### src/rtl/uart_tx.sv
// MMIO UART transmitter: byte FIFO, DATA/STAT register pair, start/8 data/stop framing.
// Define UART_TX_PARITY_EN to add an even-parity bit between the data bits and the stop bit.
module uart_tx #(
  parameter int CLK_HZ = 50000000,
  parameter int BAUD   = 115200,
  parameter int DEPTH  = 16
) (
  input  logic        clock,
  input  logic        reset,
  input  logic        sel,
  input  logic        we,
  input  logic [31:0] addr,
  input  logic [31:0] din,
  output logic [31:0] dout,
  output logic        tx
);

  localparam int DIV = CLK_HZ / BAUD;
  localparam int AW  = (DEPTH > 1) ? $clog2(DEPTH) : 1;
  localparam int CW  = (DIV > 1) ? $clog2(DIV) : 1;
  localparam logic [CW-1:0] RELOAD = CW'(DIV - 1);
  localparam logic [AW:0]   FULL_CNT = (AW + 1)'(DEPTH);

`ifdef UART_TX_PARITY_EN
  typedef enum logic [2:0] {S_IDLE, S_START, S_DATA, S_PARITY, S_STOP} state_t;
`else
  typedef enum logic [1:0] {S_IDLE, S_START, S_DATA, S_STOP} state_t;
`endif

  state_t          state, state_n;
  logic [CW-1:0]   baud_cnt, cnt_n;
  logic [2:0]      bit_idx, idx_n, idx_inc;
  logic [7:0]      shreg, shreg_n;
  logic            tx_n;
  logic            pop;

  logic [7:0]      mem [DEPTH];
  logic [AW-1:0]   wr_ptr, rd_ptr;
  logic [AW:0]     count;
  logic            ovf;
  logic            full, empty, busy;
  logic            wr_data, wr_stat, push, ovf_set;
  logic [31:0]     stat;
  logic            unused_bits;

  assign full    = (count == FULL_CNT);
  assign empty   = (count == '0);
  assign wr_data = sel & we & ~addr[2];
  assign wr_stat = sel & we & addr[2];
  // A pop in the same cycle frees a slot, so a write into a full FIFO still lands.
  assign push    = wr_data & (~full | pop);
  assign ovf_set = wr_data & full & ~pop;
  assign busy    = (state != S_IDLE) | ~empty;

  assign stat = {16'h0, 8'(count), 5'h0, ovf, busy, full};
  assign dout = addr[2] ? stat : 32'h0;

  assign unused_bits = ^{addr[31:3], addr[1:0], din[31:8]};

  assign idx_inc = bit_idx + 3'd1;

  always_comb begin
    state_n = state;
    cnt_n   = (baud_cnt != '0) ? baud_cnt - CW'(1) : '0;
    idx_n   = bit_idx;
    shreg_n = shreg;
    tx_n    = tx;
    pop     = 1'b0;
    case (state)
      S_IDLE: begin
        tx_n = 1'b1;
        if (!empty) begin
          pop     = 1'b1;
          shreg_n = mem[rd_ptr];
          state_n = S_START;
          cnt_n   = RELOAD;
          tx_n    = 1'b0;
        end
      end
      S_START: begin
        if (baud_cnt == '0) begin
          state_n = S_DATA;
          cnt_n   = RELOAD;
          idx_n   = 3'd0;
          tx_n    = shreg[0];
        end
      end
      S_DATA: begin
        if (baud_cnt == '0) begin
          cnt_n = RELOAD;
          if (bit_idx == 3'd7) begin
`ifdef UART_TX_PARITY_EN
            state_n = S_PARITY;
            tx_n    = ^shreg;
`else
            state_n = S_STOP;
            tx_n    = 1'b1;
`endif
          end else begin
            idx_n = idx_inc;
            tx_n  = shreg[idx_inc];
          end
        end
      end
`ifdef UART_TX_PARITY_EN
      S_PARITY: begin
        if (baud_cnt == '0) begin
          state_n = S_STOP;
          cnt_n   = RELOAD;
          tx_n    = 1'b1;
        end
      end
`endif
      S_STOP: begin
        if (baud_cnt == '0) begin
          // Chain straight into the next start bit when more bytes are queued.
          if (!empty) begin
            pop     = 1'b1;
            shreg_n = mem[rd_ptr];
            state_n = S_START;
            cnt_n   = RELOAD;
            tx_n    = 1'b0;
          end else begin
            state_n = S_IDLE;
            tx_n    = 1'b1;
          end
        end
      end
      default: begin
        state_n = S_IDLE;
        tx_n    = 1'b1;
      end
    endcase
  end

  always_ff @(posedge clock) begin
    if (reset) begin
      state    <= S_IDLE;
      tx       <= 1'b1;
      baud_cnt <= '0;
      bit_idx  <= 3'd0;
      shreg    <= 8'h00;
      wr_ptr   <= '0;
      rd_ptr   <= '0;
      count    <= '0;
      ovf      <= 1'b0;
    end else begin
      state    <= state_n;
      tx       <= tx_n;
      baud_cnt <= cnt_n;
      bit_idx  <= idx_n;
      shreg    <= shreg_n;
      if (push) wr_ptr <= wr_ptr + AW'(1);
      if (pop)  rd_ptr <= rd_ptr + AW'(1);
      case ({push, pop})
        2'b10:   count <= count + (AW + 1)'(1);
        2'b01:   count <= count - (AW + 1)'(1);
        default: count <= count;
      endcase
      if (ovf_set)
        ovf <= 1'b1;
      else if (wr_stat && din[2])
        ovf <= 1'b0;
    end
  end

  always_ff @(posedge clock) begin
    if (!reset && push)
      mem[wr_ptr] <= din[7:0];
  end

endmodule

### config.mk
export PLATFORM = ihp-sg13g2
export DESIGN_NAME = uart_tx
export DESIGN_NICKNAME = d
export VERILOG_FILES = /design/src/rtl/uart_tx.sv
export SDC_FILE = /design/constraint.sdc
export NUM_CORES = 1
export LEC_CHECK = 0
export BUFFER_PORTS_ARGS = -buffer_cell sg13g2_buf_2
export CAP_MARGIN = 30
export CORE_UTILIZATION = 59
export CTS_CLUSTER_SIZE = 7
export DETAILED_ROUTE_END_ITERATION = 6
export PLACE_DENSITY = 0.93
export SETUP_SLACK_MARGIN = 0.4
export SLEW_MARGIN = 15
export SYNTH_ARGS = -nofsm -noshare
export SYNTH_HDL_FRONTEND = slang
export SYNTH_SLANG_ARGS = --single-unit
### constraint.sdc
create_clock -name clock -period 1.86 [get_ports clock]
set_input_delay 0.186 -clock clock [delete_from_list [all_inputs] [get_ports clock]]
set_output_delay 0.186 -clock clock [all_outputs]
set_load 0.02 [all_outputs]
[After elaboration in Yosys (flattened, before gate mapping)]
Memories as Yosys holds them, arrays and structs flattened. A register that Yosys moved wholly into a read port is not among the register bits.
Index checks and enable logic that the tools add are counted.
Operators by class
  add/subtract/negate cells: 6
  equality and inequality tests: 13
  reduce and logical (&&, ||, !) cells: 17
  order comparisons: 1
  bitwise operators: 12
  multiplexer cells: 38
Operators by type and width (number)
  9-bit 2-to-1 mux: 4
  9-bit one-hot mux with 3 select lines: 1
  8-bit 2-to-1 mux: 2
  8-bit one-hot mux with 2 select lines: 1
  1-bit 2-to-1 mux: 13
  13-bit 2-to-1 mux: 1
  2-bit != test, second input constant: 6
  2-bit 2-to-1 mux: 5
  5-bit one-hot mux with 2 select lines: 1
  2-bit nonzero test: 5
  9-bit zero test: 1
  3-bit 2-to-1 mux: 3
  9-bit nonzero test: 1
  9-bit by 1-bit subtractor with 9-bit output, second input constant: 1
  4-bit by 1-bit adder with 4-bit output, second input constant: 2
  4-bit 2-to-1 mux: 2
  2-bit one-hot mux with 4 select lines: 1
  1-bit AND: 6
  2-bit == test, second input constant: 3
  3-bit one-hot mux with 2 select lines: 1
  5-bit by 1-bit adder with 5-bit output, second input constant: 1
  5-bit == test, second input constant: 1
  5-bit zero test: 1
  5-bit AND reduction: 1
  other kinds (17): 23
Word-level totals
  input port bits: 68
  RAM bits: 128
  bits in registers: 37
  memories: 1
  output and inout port bits: 33
  logic and storage cells: 97
Memories
  mem: depth 16, width 8, read ports 1, clocked after memory_dff 1, write ports 1, line 37  | logic [7:0] mem [DEPTH];

[Logic depth before layout (Yosys ltp)]
Gate-level depths: netlist of run 1.
  depth after elaboration: 9
  gate-level depth with buffers: 9
  mapped depth without buffers: 5

[Worst setup path after synthesis of run 1]
No wires, ideal clock.
  path kind: register to register
  start point: register baud_cnt[0]
  end point: memory mem[14][0]
  path buffers: 3
  period minus slack after synthesis: 1.358 ns
  cell stages (with the launch flop): 9
  data required time: 1.738 ns
  path slack: 0.502 ns
  arrival: 1.236 ns
  library setup time: 0.122 ns
  cell sequence: dfrbpq_1 -> nor4_2 -> nand4_1 -> buf_4 -> and3_1 -> buf_4 -> nor3_1 -> buf_4 -> mux2_1
Between the ends
  longest elaborated chain between the ends: 8
RTL lines
  start, declared: line 31  | logic [CW-1:0] baud_cnt, cnt_n;
  start signal, assigned: line 150  | baud_cnt <= cnt_n;
  9-bit zero test: line 115  | if (baud_cnt == '0) begin
  1-bit 2-to-1 mux: line 115
  1-bit one-hot mux with 2 select lines: line 69  | case (state)
  1-bit OR: line 51  | assign push = wr_data & (~full | pop);
  1-bit AND: line 51
  1-bit logical AND: line 168  | if (!reset && push)
  1-bit 2-to-1 mux: line 168
  1-bit 2-to-1 mux (not written as such): line 169  | mem[wr_ptr] <= din[7:0];
  end, declared: line 37
No other way between the ends.

[Worst setup path after layout of run 1]
  start point: register baud_cnt[3]
  end point: memory mem[4][7]
The elaborated chain is that of the path after synthesis.

==> metrics.csv, run 1 <==
metric;value;unit
clk root buf;buf_8;
critical path data arrival time;1.72;ns
CP Launch Type;register;
CTS tree;done;
Tmin final;1.470;ns
final setup fails;0;
final instance area;18540;um2
post-synth top area cell;dfrbpq_1;
CTS H-Tree Depth;5;
worst-margin pin slew;0.4938;ns
critical path peak fanout;8;
largest cells by area after synthesis;dfrbpq_1 (53%), mux2_1 (16%), mux4_1 (9.8%);
failing checks;fanout limit;
global-route wire length before repair;41.78;mm
DR iter-0 viols;503;
PD cells;593.5;nW/um2
fin crit share;0.7904;
overall die height;197.0;um
nets;1001;
non-filler instance count after layout;940;
max_slew headroom;0.8031;
Core Region;25600;um2
Setup TNS;0;ns
clock-pin slew on the worst setup and hold paths;0.03;ns
placed insts;853;
Worst-Skew Late Latency;0.38;ns
Tap Count;0;
CP Capture Type;register;
CTS Buf Count;49;
ant diodes;0;
area of the mapped netlist;15490;um2
maximum clock path buffer count;3;
Worst Hold Class;in -> reg;
placed cell areas;16490;um2
maximum capacitance violations;0;
P&R area growth vs syn;19.70;%
starting density of the core;0.6048;
antenna violations before repair;0;
vias in the first global route;5787;
total number of yosys warnings;1;
DRT antenna net count;0;
GP Congestion;0.5539;
Die W;197.0;um
register area share after synthesis;0.5346;
Syn Area/Cell;23.22;um2
Max VDD drop;0.006218;V
pins over their fanout limit;1;
placement row count;42;
die area;38810;um2
WS Path Type;reg -> reg;
I/O pin cnt;101;
DP HPWL;17.48;mm
Final Hold Viols;0;
Leak Pwr;587.2;nW
Final Util;0.7239;
outcome;finished with violations;
DRT Pass-1 Iters;5;
vias per inst;6.347;
cell count after synthesis;667;
Synth top area share;0.5346;
#FFs+latches synth;169;
Clock Skew;0.009005;ns
Peak Freq;680.2;MHz
routed vias;5966;
DRC viols;0;
share of cells above drive strength 1;0.1277;
final WL;29.55;mm
Worst EP required;2.11;ns
fin. max-slew vios;0;
r2r setup slk;0.39;ns
input/output buffers;21;
largest net degree at the start of global routing;17;
Overflow after GRT;0;
WL per Instance;31.44;um
GRT Total Usage;0.09496;
library cells used by synthesis;34;
clock sink total;169;
RSZ-0062 raised after global routing;true;
logic make-up after synthesis:
| family | synth area share |
|---|---|
| and+or+nand+nor | 0.08659 |
| buffers and inverters | 0.07581 |
| xor gates and xnor gates | 0.006561 |
| DFF | 0.5346 |
| AOI/OAI and AO/OA | 0.03772 |
| other | 0.0009373 |
| muxes | 0.2578 |
cell usage after synthesis:
cell / count
a21o_1: 3
nand4_1: 10
buf_2: 9
tielo: 1
dlygate4sd2_1: 8
xnor2_1: 5
buf_8: 13
nor3_1: 15
and3_1: 4
dfrbpq_1: 169
or2_2: 1
nand2_1: 26
and2_1: 12
mux4_1: 40
nand3b_1: 2
nand3_1: 11
a22oi_1: 4
or3_1: 5
a21oi_1: 35
nor2b_1: 10
nand2b_1: 12
mux2_1: 136
xor2_1: 2
nor4_2: 2
nor4_1: 3
nor2_1: 33
tiehi: 1
or4_1: 1
or2_1: 2
o21ai_1: 14
inv_1: 11
buf_4: 21
a221oi_1: 4
buf_1: 42
layout by cell type, fill, tap and decap left out, drive strengths merged:
cell type	netlist	layout
tiehi	1	169
dfrbpq	169	169
buf	85	162
mux2	136	136
mux4	40	40
a21oi	35	35
nor2	33	33
nand2	26	26
tielo	1	24
inv	11	20
nor3	15	15
o21ai	14	14
nand2b	12	12
and2	12	12
nand3	11	11
nand4	10	10
nor2b	10	10
xnor2	5	5
nor4	5	5
or3	5	5
a22oi	4	4
a221oi	4	4
dlygate4sd3	0	4
and3	4	4
a21o	3	3
or2	3	3
nand3b	2	2
xor2	2	2
or4	1	1
flip-flops by register name (all words and copies together) (netlist names), named ones only:
signal and cells:
rd_ptr 4, mem 128, bit_idx 3, baud_cnt 9
count 5, wr_ptr 4, shreg 8, state 2
ovf 1, tx 1
stage by stage:
stage | total power, mW | hold slack (ns) | setup slack [ns]
CTS | 10.85 | 0.01281 | 0.4084
floorplan | 6.777 | 0.2808 | 0.5020
detailed placement | 7.023 | 0.2978 | 0.1651
finish | 11.00 | 0.02710 | 0.3899
global route | 11.34 | 0.001810 | 0.3152
global placement | 6.966 | 0.2938 | 0.2081
where the power goes:
group / internal (mW) / switching (mW)
combinational: 0.877 / 0.784
sequential: 5.32 / 0.172
clock: 2.57 / 1.28
total: 8.76 / 2.24
metal layers:
metal	routed length (um)	vias to the layer above	part of all wire	track usage
Metal5	7	-	0.00024	0
Metal3	11200	316	0.38	0.1335
Metal1	-	2876	-	-
Metal4	2431	6	0.082	0.009143
Metal2	15910	2768	0.54	0.2514
area by class of cell:
type / instances / area (um2)
Inverter: 11 / 59.88
Tie cell: 193 / 1401
Multi-Input combinational cell: 392 / 6058
Timing Repair Buffer: 117 / 1174
Clock inverter: 9 / 48.99
Fill cell: 973 / 7069
Clock buffer: 49 / 1504
Sequential cell: 169 / 8290
worst paths after layout:
check                            endpoint   startpoint  cells past startpoint
worst max register to register  mem[4][7]  baud_cnt[3]                      8
worst min-delay path            mem[8][6]       din[6]                      2
worst max-delay path            mem[4][7]  baud_cnt[3]                      8
worst min register to register   shreg[4]     shreg[4]                      2
timing repair:
action | CTS | global route
setup buffers | 5 | 20
setup endpoints to repair | 143 | 141
endpoints found under the hold margin | 3 | 2
hold buffers | 3 | 1
resized for setup | 15 | 33
pin swaps | 6 | 7
worst max-delay path, cell delays in order, from the launching register on:
cell and delay, ns:
dfrbpq_2 0.19, nor4_2 0.17, nand4_1 0.22, nand3_1 0.12, buf_4 0.13, buf_1 0.09
nand4_1 0.11, buf_4 0.17, mux2_1 0.16
No activity file was read; power rests on OpenSTA's default activity.
==> run 2, diff against run 1 <==
--- a/config.mk
+++ b/config.mk
@@ -7,10 +7,10 @@
 export LEC_CHECK = 0
 export BUFFER_PORTS_ARGS = -buffer_cell sg13g2_buf_2
 export CAP_MARGIN = 30
-export CORE_UTILIZATION = 59
+export CORE_UTILIZATION = 53
 export CTS_CLUSTER_SIZE = 7
 export DETAILED_ROUTE_END_ITERATION = 6
-export PLACE_DENSITY = 0.93
+export PLACE_DENSITY = 0.88
 export SETUP_SLACK_MARGIN = 0.4
 export SLEW_MARGIN = 15
 export SYNTH_ARGS = -nofsm -noshare
==> constraint.sdc (replaced) <==
create_clock -name clock -period 1.3 [get_ports clock]
set_input_delay 0.13 -clock clock [delete_from_list [all_inputs] [get_ports clock]]
set_output_delay 0.13 -clock clock [all_outputs]
set_load 0.02 [all_outputs]
==> run 2 against run 1 <==
Against the previous run:
- the flow finishes with violations (fanout limit, setup timing)
- clock-buffer cell count unchanged
- critical path depth up 2
- highest routed layer unchanged
- worst setup slack worse by 0.58 ns
- largest power group unchanged
- flip-flop and latch count unchanged
==> metrics.csv, run 2 (same netlist as run 1, synthesis figures left out) <==
metric;value;unit;change
placed insts;879;;+3.0%
fillers;1108;;+14%
DRT Pass-1 Iters;4;;-1
Tap Count;0;;unchanged
DR iter-0 viols;408;;-19%
clock sink total;169;;unchanged
fin. max-slew vios;0;;unchanged
PD cells;852.4;nW/um2;+44%
pins over their fanout limit;1;;unchanged
non-filler instance count after layout;973;;+3.5%
Final Hold Viols;0;;unchanged
WL per Instance;31.07;um;-1.2%
CTS Buf Count;49;;unchanged
clock-pin slew on the worst setup and hold paths;0.03;ns;about the same
CP peak stage delay;0.18;ns;-0.04 ns
CP Cell Sequence;nor4_2 -> nand4_1 -> buf_2 -> buf_1 -> buf_8 -> a21oi_2 -> buf_8 -> buf_1 -> xnor2_1 -> nor2_1;;
failing checks;fanout limit, setup timing;;
largest register by flop count;mem;;
Total Power;16.63;mW;+51%
max_slew headroom;0.8800;;+0.07688
share of cells above drive strength 1;0.1912;;+0.06350
Core Region;28340;um2;+11%
input/output buffers;21;;unchanged
GP Congestion;0.4559;;-18%
Leak Pwr;724.6;nW;+23%
Final Util;0.6883;;-0.03564
overall die height;205.9;um;+4.5%
r2r setup slk;-0.19;ns;-0.58 ns
CP Launch Type;register;;
outcome;finished with violations;;
GRT Total Usage;0.08802;;-0.006940
DRC viols;0;;unchanged
final WL;30.23;mm;+2.3%
Max VDD drop;0.01120;V;+80%
maximum capacitance violations;0;;unchanged
critical path peak fanout;8;;unchanged
CTS H-Tree Depth;5;;unchanged
die area;42410;um2;+9.3%
nets;1034;;+3.3%
Die W;205.9;um;+4.5%
max reg flops;128;;unchanged
Worst Slack Setup Final;-0.1862;ns;-0.5761 ns
Tmin final;1.486;ns;+0.01611 ns
CP Capture Type;register;;
I/O pin cnt;101;;unchanged
Worst Hold Class;in -> reg;;
ant diodes;0;;unchanged
antenna violations before repair;0;;unchanged
routed vias;6014;;+0.80%
Top Registers;mem: 128 flops, baud_cnt: 9 flops, shreg: 8 flops;;
critical path data arrival time;1.72;ns;about the same
Worst EP required;1.53;ns;-0.58 ns
P&R area growth vs syn;25.96;%;
vias in the first global route;5925;;+2.4%
Overflow after GRT;0;;unchanged
RSZ-0062 raised after global routing;true;;
commonest non-fill, non-tap cell in the layout;tiehi;;
DRT antenna net count;0;;unchanged
CTS tree;done;;
Worst-Skew Late Latency;0.37;ns;about the same
Critical-path top delay cell;dfrbpq_2;;
placement row count;44;;+4.8%
Setup TNS;-12.56;ns;-12.56 ns
most frequent cells in the layout;tiehi (169), dfrbpq_1 (162), mux2_1 (136), buf_8 (74), buf_1 (61);;
DP HPWL;18.56;mm;+6.2%
starting density of the core;0.5464;;-0.05839
final setup fails;158;;+158
maximum clock path buffer count;3;;unchanged
worst hold margin;0.01705;ns;-0.01006 ns
worst-margin pin slew;0.3010;ns;-0.1928 ns
global-route wire length before repair;42.57;mm;+1.9%
WS Path Type;reg -> reg;;
largest net degree at the start of global routing;17;;unchanged
vias per inst;6.181;;-2.6%
clk root buf;buf_8;;
Clock Skew;0.008734;ns;-0.0002716 ns
fin crit share;1.143;;+0.3529
Peak Freq;672.9;MHz;-1.1%
run 2: changes by cell type in the layout (fill, tap and decap cells not counted), moves of 3 or more:
cell / previous run / this run
buf_8: 43 / 74
nor2_1: 32 / 29
nand2_2: 0 / 7
nor3_2: 4 / 10
a21oi_2: 0 / 14
a21oi_1: 35 / 21
nand2_1: 26 / 19
nor2_2: 1 / 4
nor3_1: 11 / 5
run 2: through the flow:
step | area (um2) | setup slack, ns
final | 19510 | -0.1862
after global routing | 19510 | -0.2386
after CTS | 18980 | -0.03135
after detailed placement | 16980 | -0.09654
after global placement | 16980 | -0.06833
after floorplan | 17060 | -0.01804
run 2: worst max-delay path: cells and delay by family (launching register included):
kind                   cells  cell delay (ns)
buffers and inverters      5             0.50
AND/OR/NAND/NOR            3             0.44
flip-flops                 1             0.18
AO/OA/AOI/OAI              1             0.11
XOR/XNOR                   1             0.11
run 2: per-layer routing:
layer,wire length [um],global-route usage,vias to the layer above
Metal1,-,-,2948
Metal5,26,0,-
Metal2,17200,0.2357,2813
Metal3,11510,0.1256,251
Metal4,1488,0.003147,2
run 2: path summary, 6_finish.rpt:
check        cells past startpoint         end   startpoint
max                             10    register  baud_cnt[3]
min                              2  mem[11][0]       din[0]
max reg2reg                     10    register  baud_cnt[3]
min reg2reg                      2    shreg[5]     shreg[5]
run 2: final cells by class:
type / instances / area (um2) / share of cell area
repair buffers: 150 / 1960 / 0.1005
multi-input cells: 392 / 6236 / 0.3197
flip-flops and latches: 169 / 8292 / 0.4251
inverters: 11 / 65.32 / 0.003349
tie cells: 193 / 1401 / 0.07181
clock buffers: 49 / 1504 / 0.07711
clock inverters: 9 / 48.99 / 0.002511
run 2: power breakdown:
| part | internal, mW | switching (mW) | total [mW] |
|---|---|---|---|
| Sequential | 7.61 | 0.171 | 7.78 |
| Clock | 3.67 | 1.76 | 5.43 |
| Combinational | 1.89 | 1.52 | 3.42 |
run 2: timing repair:
item | CTS | global route
hold buffers | 3 | 1
setup buffers | 11 | 21
setup endpoints to repair | 176 | 177
pin swaps | 11 | 12
endpoints found under the hold margin | 8 | 1
resized for setup | 47 | 53
gates cloned | 0 | 0
